`src/rtl/debounce_pkg.sv`:
```
`default_nettype none
// +--------------------------------------------------------------------------+
// | debounce_pkg : shared types and helpers for the multi-channel debouncer  |
// | Revision     : 1.0                                                       |
// +--------------------------------------------------------------------------+
package debounce_pkg;

  typedef enum logic [1:0] {
    S_LOW      = 2'd0,
    S_CHK_HIGH = 2'd1,
    S_HIGH     = 2'd2,
    S_CHK_LOW  = 2'd3
  } ch_state_t;

  function automatic logic [31:0] ms_to_cycles(input longint unsigned freq,
                                               input longint unsigned ms);
    longint unsigned cyc;
    cyc = (freq / 64'd1000) * ms;
    return cyc[31:0];
  endfunction

  // Width able to hold 0..max_count, never narrower than one bit.
  function automatic int cnt_width(input longint unsigned max_count);
    if (max_count == 64'd0) return 1;
    return $clog2(max_count + 64'd1);
  endfunction

endpackage
`default_nettype wire

```
`src/rtl/debounce_channel.sv`:
```
`default_nettype none
// +--------------------------------------------------------------------------+
// | debounce_channel : one button - synchroniser, debounce FSM, long-press   |
// |                    detection and auto-repeat pulse generation            |
// | Revision         : 1.0                                                   |
// +--------------------------------------------------------------------------+
module debounce_channel
  import debounce_pkg::*;
#(
  parameter int unsigned STABLE_CYC  = 1000,
  parameter int unsigned LONG_CYC    = 5000,
  parameter int unsigned REPEAT_CYC  = 2000,
  parameter int unsigned SYNC_STAGES = 2
) (
  input  logic clk,
  input  logic reset_n,
  input  logic button,
  output logic result,
  output logic rise,
  output logic fall,
  output logic long_press,
  output logic held,
  output logic rpt
);

  localparam int CNT_W  = cnt_width(64'(STABLE_CYC) - 64'd1);
  localparam int LCNT_W = cnt_width(64'(LONG_CYC) - 64'd1);
  localparam int RCNT_W = cnt_width((REPEAT_CYC == 0) ? 64'd0 : 64'(REPEAT_CYC) - 64'd1);
  localparam logic [CNT_W-1:0]  CNT_LAST  = CNT_W'(STABLE_CYC - 1);
  localparam logic [LCNT_W-1:0] LCNT_LAST = LCNT_W'(LONG_CYC - 1);
  localparam logic [RCNT_W-1:0] RCNT_LAST = RCNT_W'((REPEAT_CYC == 0) ? 0 : REPEAT_CYC - 1);
  localparam logic              RPT_EN    = (REPEAT_CYC != 0);

  logic [SYNC_STAGES-1:0] sync_q, sync_d;
  ch_state_t              state_q, state_d;
  logic [CNT_W-1:0]       cnt_q, cnt_d;
  logic [LCNT_W-1:0]      lcnt_q, lcnt_d;
  logic [RCNT_W-1:0]      rcnt_q, rcnt_d;
  logic                   result_q, result_d;
  logic                   rise_q, rise_d;
  logic                   fall_q, fall_d;
  logic                   long_press_q, long_press_d;
  logic                   held_q, held_d;
  logic                   rpt_q, rpt_d;
  logic                   sync_lvl;

  always_comb begin
    sync_d = {sync_q[SYNC_STAGES-2:0], button};
  end

  assign sync_lvl = sync_q[SYNC_STAGES-1];

  always_ff @(posedge clk or negedge reset_n) begin
    if (!reset_n) begin
      sync_q       <= '0;
      state_q      <= S_LOW;
      cnt_q        <= '0;
      lcnt_q       <= '0;
      rcnt_q       <= '0;
      result_q     <= 1'b0;
      rise_q       <= 1'b0;
      fall_q       <= 1'b0;
      long_press_q <= 1'b0;
      held_q       <= 1'b0;
      rpt_q        <= 1'b0;
    end else begin
      sync_q       <= sync_d;
      state_q      <= state_d;
      cnt_q        <= cnt_d;
      lcnt_q       <= lcnt_d;
      rcnt_q       <= rcnt_d;
      result_q     <= result_d;
      rise_q       <= rise_d;
      fall_q       <= fall_d;
      long_press_q <= long_press_d;
      held_q       <= held_d;
      rpt_q        <= rpt_d;
    end
  end

  always_comb begin
    state_d      = state_q;
    cnt_d        = cnt_q;
    lcnt_d       = lcnt_q;
    rcnt_d       = rcnt_q;
    result_d     = result_q;
    rise_d       = 1'b0;
    fall_d       = 1'b0;
    long_press_d = 1'b0;
    held_d       = held_q;
    rpt_d        = 1'b0;

    // Repeat timer only runs once the long press has been recognised.
    if (RPT_EN && held_q) begin
      if (rcnt_q == RCNT_LAST) begin
        rpt_d  = 1'b1;
        rcnt_d = '0;
      end else begin
        rcnt_d = rcnt_q + RCNT_W'(1);
      end
    end

    if (state_q == S_HIGH || state_q == S_CHK_LOW) begin
      if (!held_q && lcnt_q == LCNT_LAST) begin
        long_press_d = 1'b1;
        held_d       = 1'b1;
      end
      if (lcnt_q != LCNT_LAST) begin
        lcnt_d = lcnt_q + LCNT_W'(1);
      end
    end

    case (state_q)
      S_LOW: begin
        if (sync_lvl) begin
          state_d = S_CHK_HIGH;
          cnt_d   = '0;
        end
      end
      S_CHK_HIGH: begin
        if (!sync_lvl) begin
          state_d = S_LOW;
        end else if (cnt_q == CNT_LAST) begin
          state_d  = S_HIGH;
          result_d = 1'b1;
          rise_d   = 1'b1;
          lcnt_d   = '0;
        end else begin
          cnt_d = cnt_q + CNT_W'(1);
        end
      end
      S_HIGH: begin
        if (!sync_lvl) begin
          state_d = S_CHK_LOW;
          cnt_d   = '0;
        end
      end
      S_CHK_LOW: begin
        if (sync_lvl) begin
          state_d = S_HIGH;
        end else if (cnt_q == CNT_LAST) begin
          // Release wins over any long-press/repeat event on the same edge.
          state_d      = S_LOW;
          result_d     = 1'b0;
          fall_d       = 1'b1;
          held_d       = 1'b0;
          lcnt_d       = '0;
          rcnt_d       = '0;
          rpt_d        = 1'b0;
          long_press_d = 1'b0;
        end else begin
          cnt_d = cnt_q + CNT_W'(1);
        end
      end
      default: begin
        state_d = S_LOW;
      end
    endcase
  end

  assign result     = result_q;
  assign rise       = rise_q;
  assign fall       = fall_q;
  assign long_press = long_press_q;
  assign held       = held_q;
  assign rpt        = rpt_q;

endmodule
`default_nettype wire

```
`src/rtl/debounce_multi.sv`:
```
`default_nettype none
// +--------------------------------------------------------------------------+
// | debounce_multi : NUM_CH independent button debouncers with long-press    |
// |                  and auto-repeat outputs                                 |
// | Revision       : 1.0                                                     |
// +--------------------------------------------------------------------------+
module debounce_multi
  import debounce_pkg::*;
#(
  parameter int unsigned CLK_FREQ_HZ = 50_000_000,
  parameter int unsigned STABLE_MS   = 10,
  parameter int unsigned NUM_CH      = 4,
  parameter int unsigned LONG_MS     = 1000,
  parameter int unsigned REPEAT_MS   = 200,
  parameter int unsigned SYNC_STAGES = 2
) (
  input  logic              clk,
  input  logic              reset_n,
  input  logic [NUM_CH-1:0] button,
  output logic [NUM_CH-1:0] result,
  output logic [NUM_CH-1:0] rise,
  output logic [NUM_CH-1:0] fall,
  output logic [NUM_CH-1:0] long_press,
  output logic [NUM_CH-1:0] held,
  output logic [NUM_CH-1:0] rpt
);

  localparam int unsigned STABLE_CYC = ms_to_cycles(64'(CLK_FREQ_HZ), 64'(STABLE_MS));
  localparam int unsigned LONG_CYC   = ms_to_cycles(64'(CLK_FREQ_HZ), 64'(LONG_MS));
  localparam int unsigned REPEAT_CYC = (REPEAT_MS == 0) ? 0 :
                                       ms_to_cycles(64'(CLK_FREQ_HZ), 64'(REPEAT_MS));

  if (STABLE_CYC < 1) begin : g_chk_stable
    $error("debounce_multi: STABLE_CYC must be at least 1");
  end
  if (LONG_CYC < 1) begin : g_chk_long
    $error("debounce_multi: LONG_CYC must be at least 1");
  end
  if (REPEAT_MS != 0 && REPEAT_CYC < 1) begin : g_chk_repeat
    $error("debounce_multi: REPEAT_MS too small for CLK_FREQ_HZ");
  end
  if (NUM_CH < 1) begin : g_chk_num_ch
    $error("debounce_multi: NUM_CH must be at least 1");
  end
  if (SYNC_STAGES < 2) begin : g_chk_sync
    $error("debounce_multi: SYNC_STAGES must be at least 2");
  end

  for (genvar i = 0; i < NUM_CH; i++) begin : g_ch
    debounce_channel #(
      .STABLE_CYC (STABLE_CYC),
      .LONG_CYC   (LONG_CYC),
      .REPEAT_CYC (REPEAT_CYC),
      .SYNC_STAGES(SYNC_STAGES)
    ) u_channel (
      .clk       (clk),
      .reset_n   (reset_n),
      .button    (button[i]),
      .result    (result[i]),
      .rise      (rise[i]),
      .fall      (fall[i]),
      .long_press(long_press[i]),
      .held      (held[i]),
      .rpt       (rpt[i])
    );
  end

endmodule
`default_nettype wire
```
`config.mk`:
```
export PLATFORM = ihp-sg13g2
export DESIGN_NAME = debounce_multi
export DESIGN_NICKNAME = d
export VERILOG_FILES = /design/src/rtl/debounce_pkg.sv /design/src/rtl/debounce_channel.sv /design/src/rtl/debounce_multi.sv
export SDC_FILE = /design/constraint.sdc
export NUM_CORES = 1
export LEC_CHECK = 0
export BUFFER_PORTS_ARGS = -buffer_cell sg13g2_buf_2
export CORE_UTILIZATION = 50
export DETAILED_ROUTE_END_ITERATION = 8
export GPL_TIMING_DRIVEN = 1
export PLACE_DENSITY_LB_ADDON = 0.3
export SLEW_MARGIN = 20
export SYNTH_ARGS = -nofsm -noshare
export SYNTH_HDL_FRONTEND = slang
export SYNTH_HIERARCHICAL = 1
export SYNTH_SLANG_ARGS = --single-unit
```
`constraint.sdc`:
```
create_clock -name clk -period 1.7 [get_ports clk]
set_input_delay 0.34 -clock clk [delete_from_list [all_inputs] [get_ports clk]]
set_output_delay 0.34 -clock clk [all_outputs]
set_load 0.03 [all_outputs]
```
Yosys cells after proc, flatten, opt, wreduce, memory -nomap -nowiden
Cells that the tools add are included.
- multiplexer cells: 196
- equality and inequality tests: 60
- reduce and logical (&&, ||, !) cells: 32
- add/sub/neg operators: 12
- operators by type and width (operator ; number):
    two-way mux 26 bit ; 20
    two-way mux 24 bit ; 20
    two-way mux 19 bit ; 20
    case mux 19 bit (4 select lines) ; 4
    case mux 26 bit (2 select lines) ; 4
    adder 26 x 1 -> 26 bit (second input constant) ; 4
    equality test 26 bit (second input constant) ; 4
    != test 26 bit (second input constant) ; 4
    adder 24 x 1 -> 24 bit (second input constant) ; 4
    equality test 24 bit (second input constant) ; 4
    two-way mux 1 bit ; 96
    adder 19 x 1 -> 19 bit (second input constant) ; 4
    equality test 19 bit (second input constant) ; 4
    two-way mux 2 bit ; 24
    case mux 2 bit (4 select lines) ; 4
    AND reduction 4 bit ; 8
    != test 2 x 1 -> 1 bit (second input constant) ; 12
    != test 2 bit (second input constant) ; 12
    AND reduction 5 bit ; 4
    equality test 2 bit (second input constant) ; 8
    != test 3 x 2 -> 1 bit (second input constant) ; 4
    != test 3 bit (second input constant) ; 4
    equality test 2 x 1 -> 1 bit (second input constant) ; 4
    zero test 2 bit ; 4
    5 further kinds ; 20
- bits of input ports: 6
- bits in registers: 316
- word-level logic and storage cells: 344
- output and inout port bits: 24

Logic depth before layout (Yosys ltp)
- word-level depth: 7
- depth in mapped cells: 8
- mapped depth without buffers: 5

Cells and area by module
Netlist, hierarchy kept.
- by module, submodules not included (module ; area each (um2) ; instances ; cells each):
    debounce_channel at g_ch[1].u_channel ... ; 7491.6 ; 2 ; 443
    debounce_channel at g_ch[0].u_channel ; 7185.0 ; 1 ; 408
    debounce_channel at g_ch[3].u_channel ; 7099.7 ; 1 ; 402

Least setup slack after synthesis
OpenSTA, ideal clock, no wires.
- kind: reg2reg
- from: register g_ch[3].u_channel.held_q
- to: register g_ch[3].u_channel.rcnt_q[20]
- setup slack: 0.269 ns
- required time: 1.573 ns
- arrival time: 1.304 ns
- cell stages (with the launch flop): 6
- clock period less this slack: 1.431 ns
- path buffers: 0
- library setup time: 0.127 ns
- path through: dfrbpq_1 -> nand4_1 -> nor4_2 -> nand4_1 -> xor2_1 -> nor2_1
- cells in the longest elaborated chain, start to end: 4
- RTL lines (what ; RTL line ; source):
    from (decl) ; debounce_channel.sv:43 ; logic held_q, held_d;
    from (signal assigned) ; debounce_channel.sv:76 ; held_q <= held_d;
    two-way mux 24 bit (*) ; debounce_channel.sv:94 ; if (RPT_EN && held_q) begin
    two-way mux 24 bit ; debounce_channel.sv:141 ; end else if (cnt_q == CNT_LAST) begin
    two-way mux 24 bit ; debounce_channel.sv:139 ; if (sync_lvl) begin
    two-way mux 24 bit (*) ; debounce_channel.sv:113 ; case (state_q)
    named net g_ch[3].u_channel.rcnt_d[20] ; debounce_channel.sv:38 ; logic [RCNT_W-1:0] rcnt_q, rcnt_d;
    to (signal assigned) ; debounce_channel.sv:71 ; rcnt_q <= rcnt_d;
    to (decl) ; debounce_channel.sv:38 ;
The timed path passes the listed nets; every way through them passes the cells marked *.
A chain may end at the register's enable or synchronous reset.

Worst setup path after layout
- from: register g_ch[2].u_channel.held_q
- to: register g_ch[2].u_channel.rcnt_q[20]
- cells in the longest elaborated chain, start to end: 4
- RTL lines (what ; RTL line):
    from (decl) ; debounce_channel.sv:43
    from (signal assigned) ; debounce_channel.sv:76
    two-way mux 24 bit (*) ; debounce_channel.sv:94
    two-way mux 24 bit ; debounce_channel.sv:141
    two-way mux 24 bit ; debounce_channel.sv:139
    two-way mux 24 bit (*) ; debounce_channel.sv:113
    named net g_ch[2].u_channel.rcnt_d[20] ; debounce_channel.sv:38
    to (signal assigned) ; debounce_channel.sv:71
    to (decl) ; debounce_channel.sv:38
Marked as above.

==> reports/results.ini <==
[finish]
fin_util_pct=56.04
regArea_um2=15480
diodes=0
drive_gt1_share_pct=7.409
fin_nets=1856
multi_input_area_um2=12680
area_growth_pct=10.09
fin_area_um2=32220
fill_cells=2998

[pwr]
p_int_w=0.01403
power_frac_seq_pct=62.5
clkPwrFrac_pct=35.9
ir_drop_mv=11.88
power_density_nw_per_um2=505.9
p_sw_share_pct=13.94
power_w=0.01630
leakage_nw=1759
power_switching_w=0.002272
power_frac_comb_pct=1.6

[route]
drc_errors=0
drtAntennaViolNets=0
dr.pass1.iters=4
wire_per_inst_um=22.82
routed_wl_um=42200
via_per_inst=6.351
vias=11740
dr.first_iter.drc_count=571

[worst_setup_path]
critical_path_depth=6
cpLargestDelayFamily=simple AND/OR/NAND/NOR gates
crit_buf_inv=1
cp.arrival_ns=1.68
end_kind=register
worst-setup-path-type=register to register
cp-startpoint=g_ch[2].u_channel/held
crit_top_cell=nand4_1
cp_slowest_stage_delay_ns=0.32
r2r_setup_slack_ns=0.20
crit_chain=nand4_1 -> nor4_2 -> buf_1 -> nand4_1 -> xor2_1 -> nor2_2
start_kind=register
r2r-start=g_ch[2].u_channel/held
reg2reg_depth=6
cp.required_ns=1.88
cp_slowest_cell=nand4_1
endpoint=g_ch[2].u_channel/rcnt_q[20]
critical_path.max_fanout=7
r2r_end=g_ch[2].u_channel/rcnt_q[20]

[clock_tree]
ctsLongestPathBuffers=3
clock_sinks=316
clk_pin_slew_ns=0.03
cts_made_buffers=49
cts_tree=done
cts_hold_buf=0
postCtsSetupRepairBufs=0
cts_resized=0
cts_root_buf=buf_8
insertion_delay_ns=0.31
htree_levels=3

[synth]
ys.flop_type=dfrbpq_1
synthTopCellsByCount=316 x dfrbpq_1, 271 x nor2_1, 140 x xor2_1
postSynthAreaPerCell_um2=17.26
ys_seq_area_share_pct=52.89
netlist_area_um2=29270
synth_area_leaders=dfrbpq_1 53%, xor2_1 6.9%, nor2_1 6.7%
ys_ff_latch=316
synth_top_area_share_pct=52.89
yosysMostFrequentCell=dfrbpq_1
ys_warn_count=7
synth_cell_type_count=32
synthCells=1696
synth_top_area_cell=dfrbpq_1
syn_nets=1702

[place]
gp_congestion=0.4584
dp_slack_ns=0.2107
port_buffers=29
place_area_um2=30180
dp_hpwl_um=30760

[global_routing]
use_metal3_pct=11.59
metal4_usage_pct=0.03935
overflow=0
grt_pass1_wl_um=71500
grt.total_usage_pct=7.252
grt_pass1_vias=12070
use_metal2_pct=18.01
grt_max_degree=9
grt_most_used_layer=Metal2
grt_antenna_before_repair=0

[job]
drv_cap=0

[timing]
drv_fanout=0
slew_headroom_pct=82.92
period_needed_ns=1.500
fin_skew_ns=0.009544
fin_ws_ns=0.2002
fin_tns_setup_ns=0
drv_slew=0
hold_viol=0
setup_violations=0
tightest_slew_ns=0.4284
timing.fmax_mhz=666.8
fin_crit_sh_pct=88.22
rsz0062_at_grt=false

[die]
num_io_pins=30
tap_cells=0
row_count=63
dieArea_um2=76700
core_area_um2=57500
chipWidth_um=276.9
die_h_um=276.9
start_util_pct=50.90

[min_path]
min_path_type=input port to register

[outcome]
status=finished clean

## cell families (layout without fill, tap and decap cells)
group,Yosys count,count (layout),synth area share (%)
and+or+nand+nor,890,890,28.10
DFF,316,316,52.89
xor gates and xnor gates,209,209,10.37
buffers and inverters,147,300,3.769
AOI/OAI and AO/OA,121,121,4.066
muxes,13,13,0.8059
## worst min-delay path by stage
stage / startpoint / to / depth (start not counted)
after floorplan: g_ch[0].u_channel/sync_q[0] / g_ch[0].u_channel/sync_q[1] / 0
after global placement: g_ch[1].u_channel/sync_q[0] / g_ch[1].u_channel/sync_q[1] / 0
after detailed placement: g_ch[2].u_channel/sync_q[0] / g_ch[2].u_channel/sync_q[1] / 0
after CTS: button[1] / g_ch[1].u_channel/sync_q[0] / 1
after global routing: button[1] / g_ch[1].u_channel/sync_q[0] / 1
final: button[1] / g_ch[1].u_channel/sync_q[0] / 1
## power by group through the flow
stage | clock network (W) | logic [W] | registers, W
2_1_floorplan | 0 | 0.0000867 | 0.0103
3_3_place_gp | 0 | 0.000254 | 0.0103
3_5_place_dp | 0 | 0.000260 | 0.0103
4_1_cts | 0.00595 | 0.000261 | 0.0102
5_1_grt | 0.00621 | 0.000288 | 0.0102
6_report | 0.00586 | 0.000256 | 0.0102
## placed cells by master, fill, tap and decap left out, types with 42 or more instances in the layout
master,count
a21oi_1,51
and2_1,44
buf_1,122
buf_2,42
dfrbpq_1,316
inv_1,69
nand2_1,115
nand3_1,105
nand4_1,99
nor2_1,271
nor3_1,56
o21ai_1,49
xnor2_1,69
xor2_1,140
## cell type report
type / count / share of cell area, %
Clock inverter: 1 / 0.03379
Clock buffer: 49 / 6.290
Sequential cell: 316 / 48.04
Multi-Input combinational cell: 1233 / 39.37
Timing Repair Buffer: 181 / 5.102
Inverter: 69 / 1.166
## routing by layer
metal	vias up	part of all wire (%)	routed length (um)
Metal1	6383	-	-
Metal5	-	0	0
Metal2	5252	55	23400
Metal4	0	1.0	437
Metal3	108	44	18360
## per-stage QoR
stage,instances,hold WS [ns]
2_1_floorplan,1696,0.1836
5_1_grt,1849,0.07050
3_5_place_dp,1799,0.1842
6_report,1849,0.1240
4_1_cts,1849,0.08613
3_3_place_gp,1799,0.1864
## flip-flops by register name, indices dropped and copies added (netlist names)
signal / count
g_ch.u_channel/result: 4
g_ch.u_channel/rise: 4
g_ch.u_channel/rpt: 4
g_ch.u_channel/state_q: 8
g_ch.u_channel/long_press: 4
g_ch.u_channel/held: 4
g_ch.u_channel/lcnt_q: 104
g_ch.u_channel/rcnt_q: 96
g_ch.u_channel/fall: 4
g_ch.u_channel/sync_q: 8
g_ch.u_channel/cnt_q: 76
Note: power is estimated with default switching activity, not from simulation.
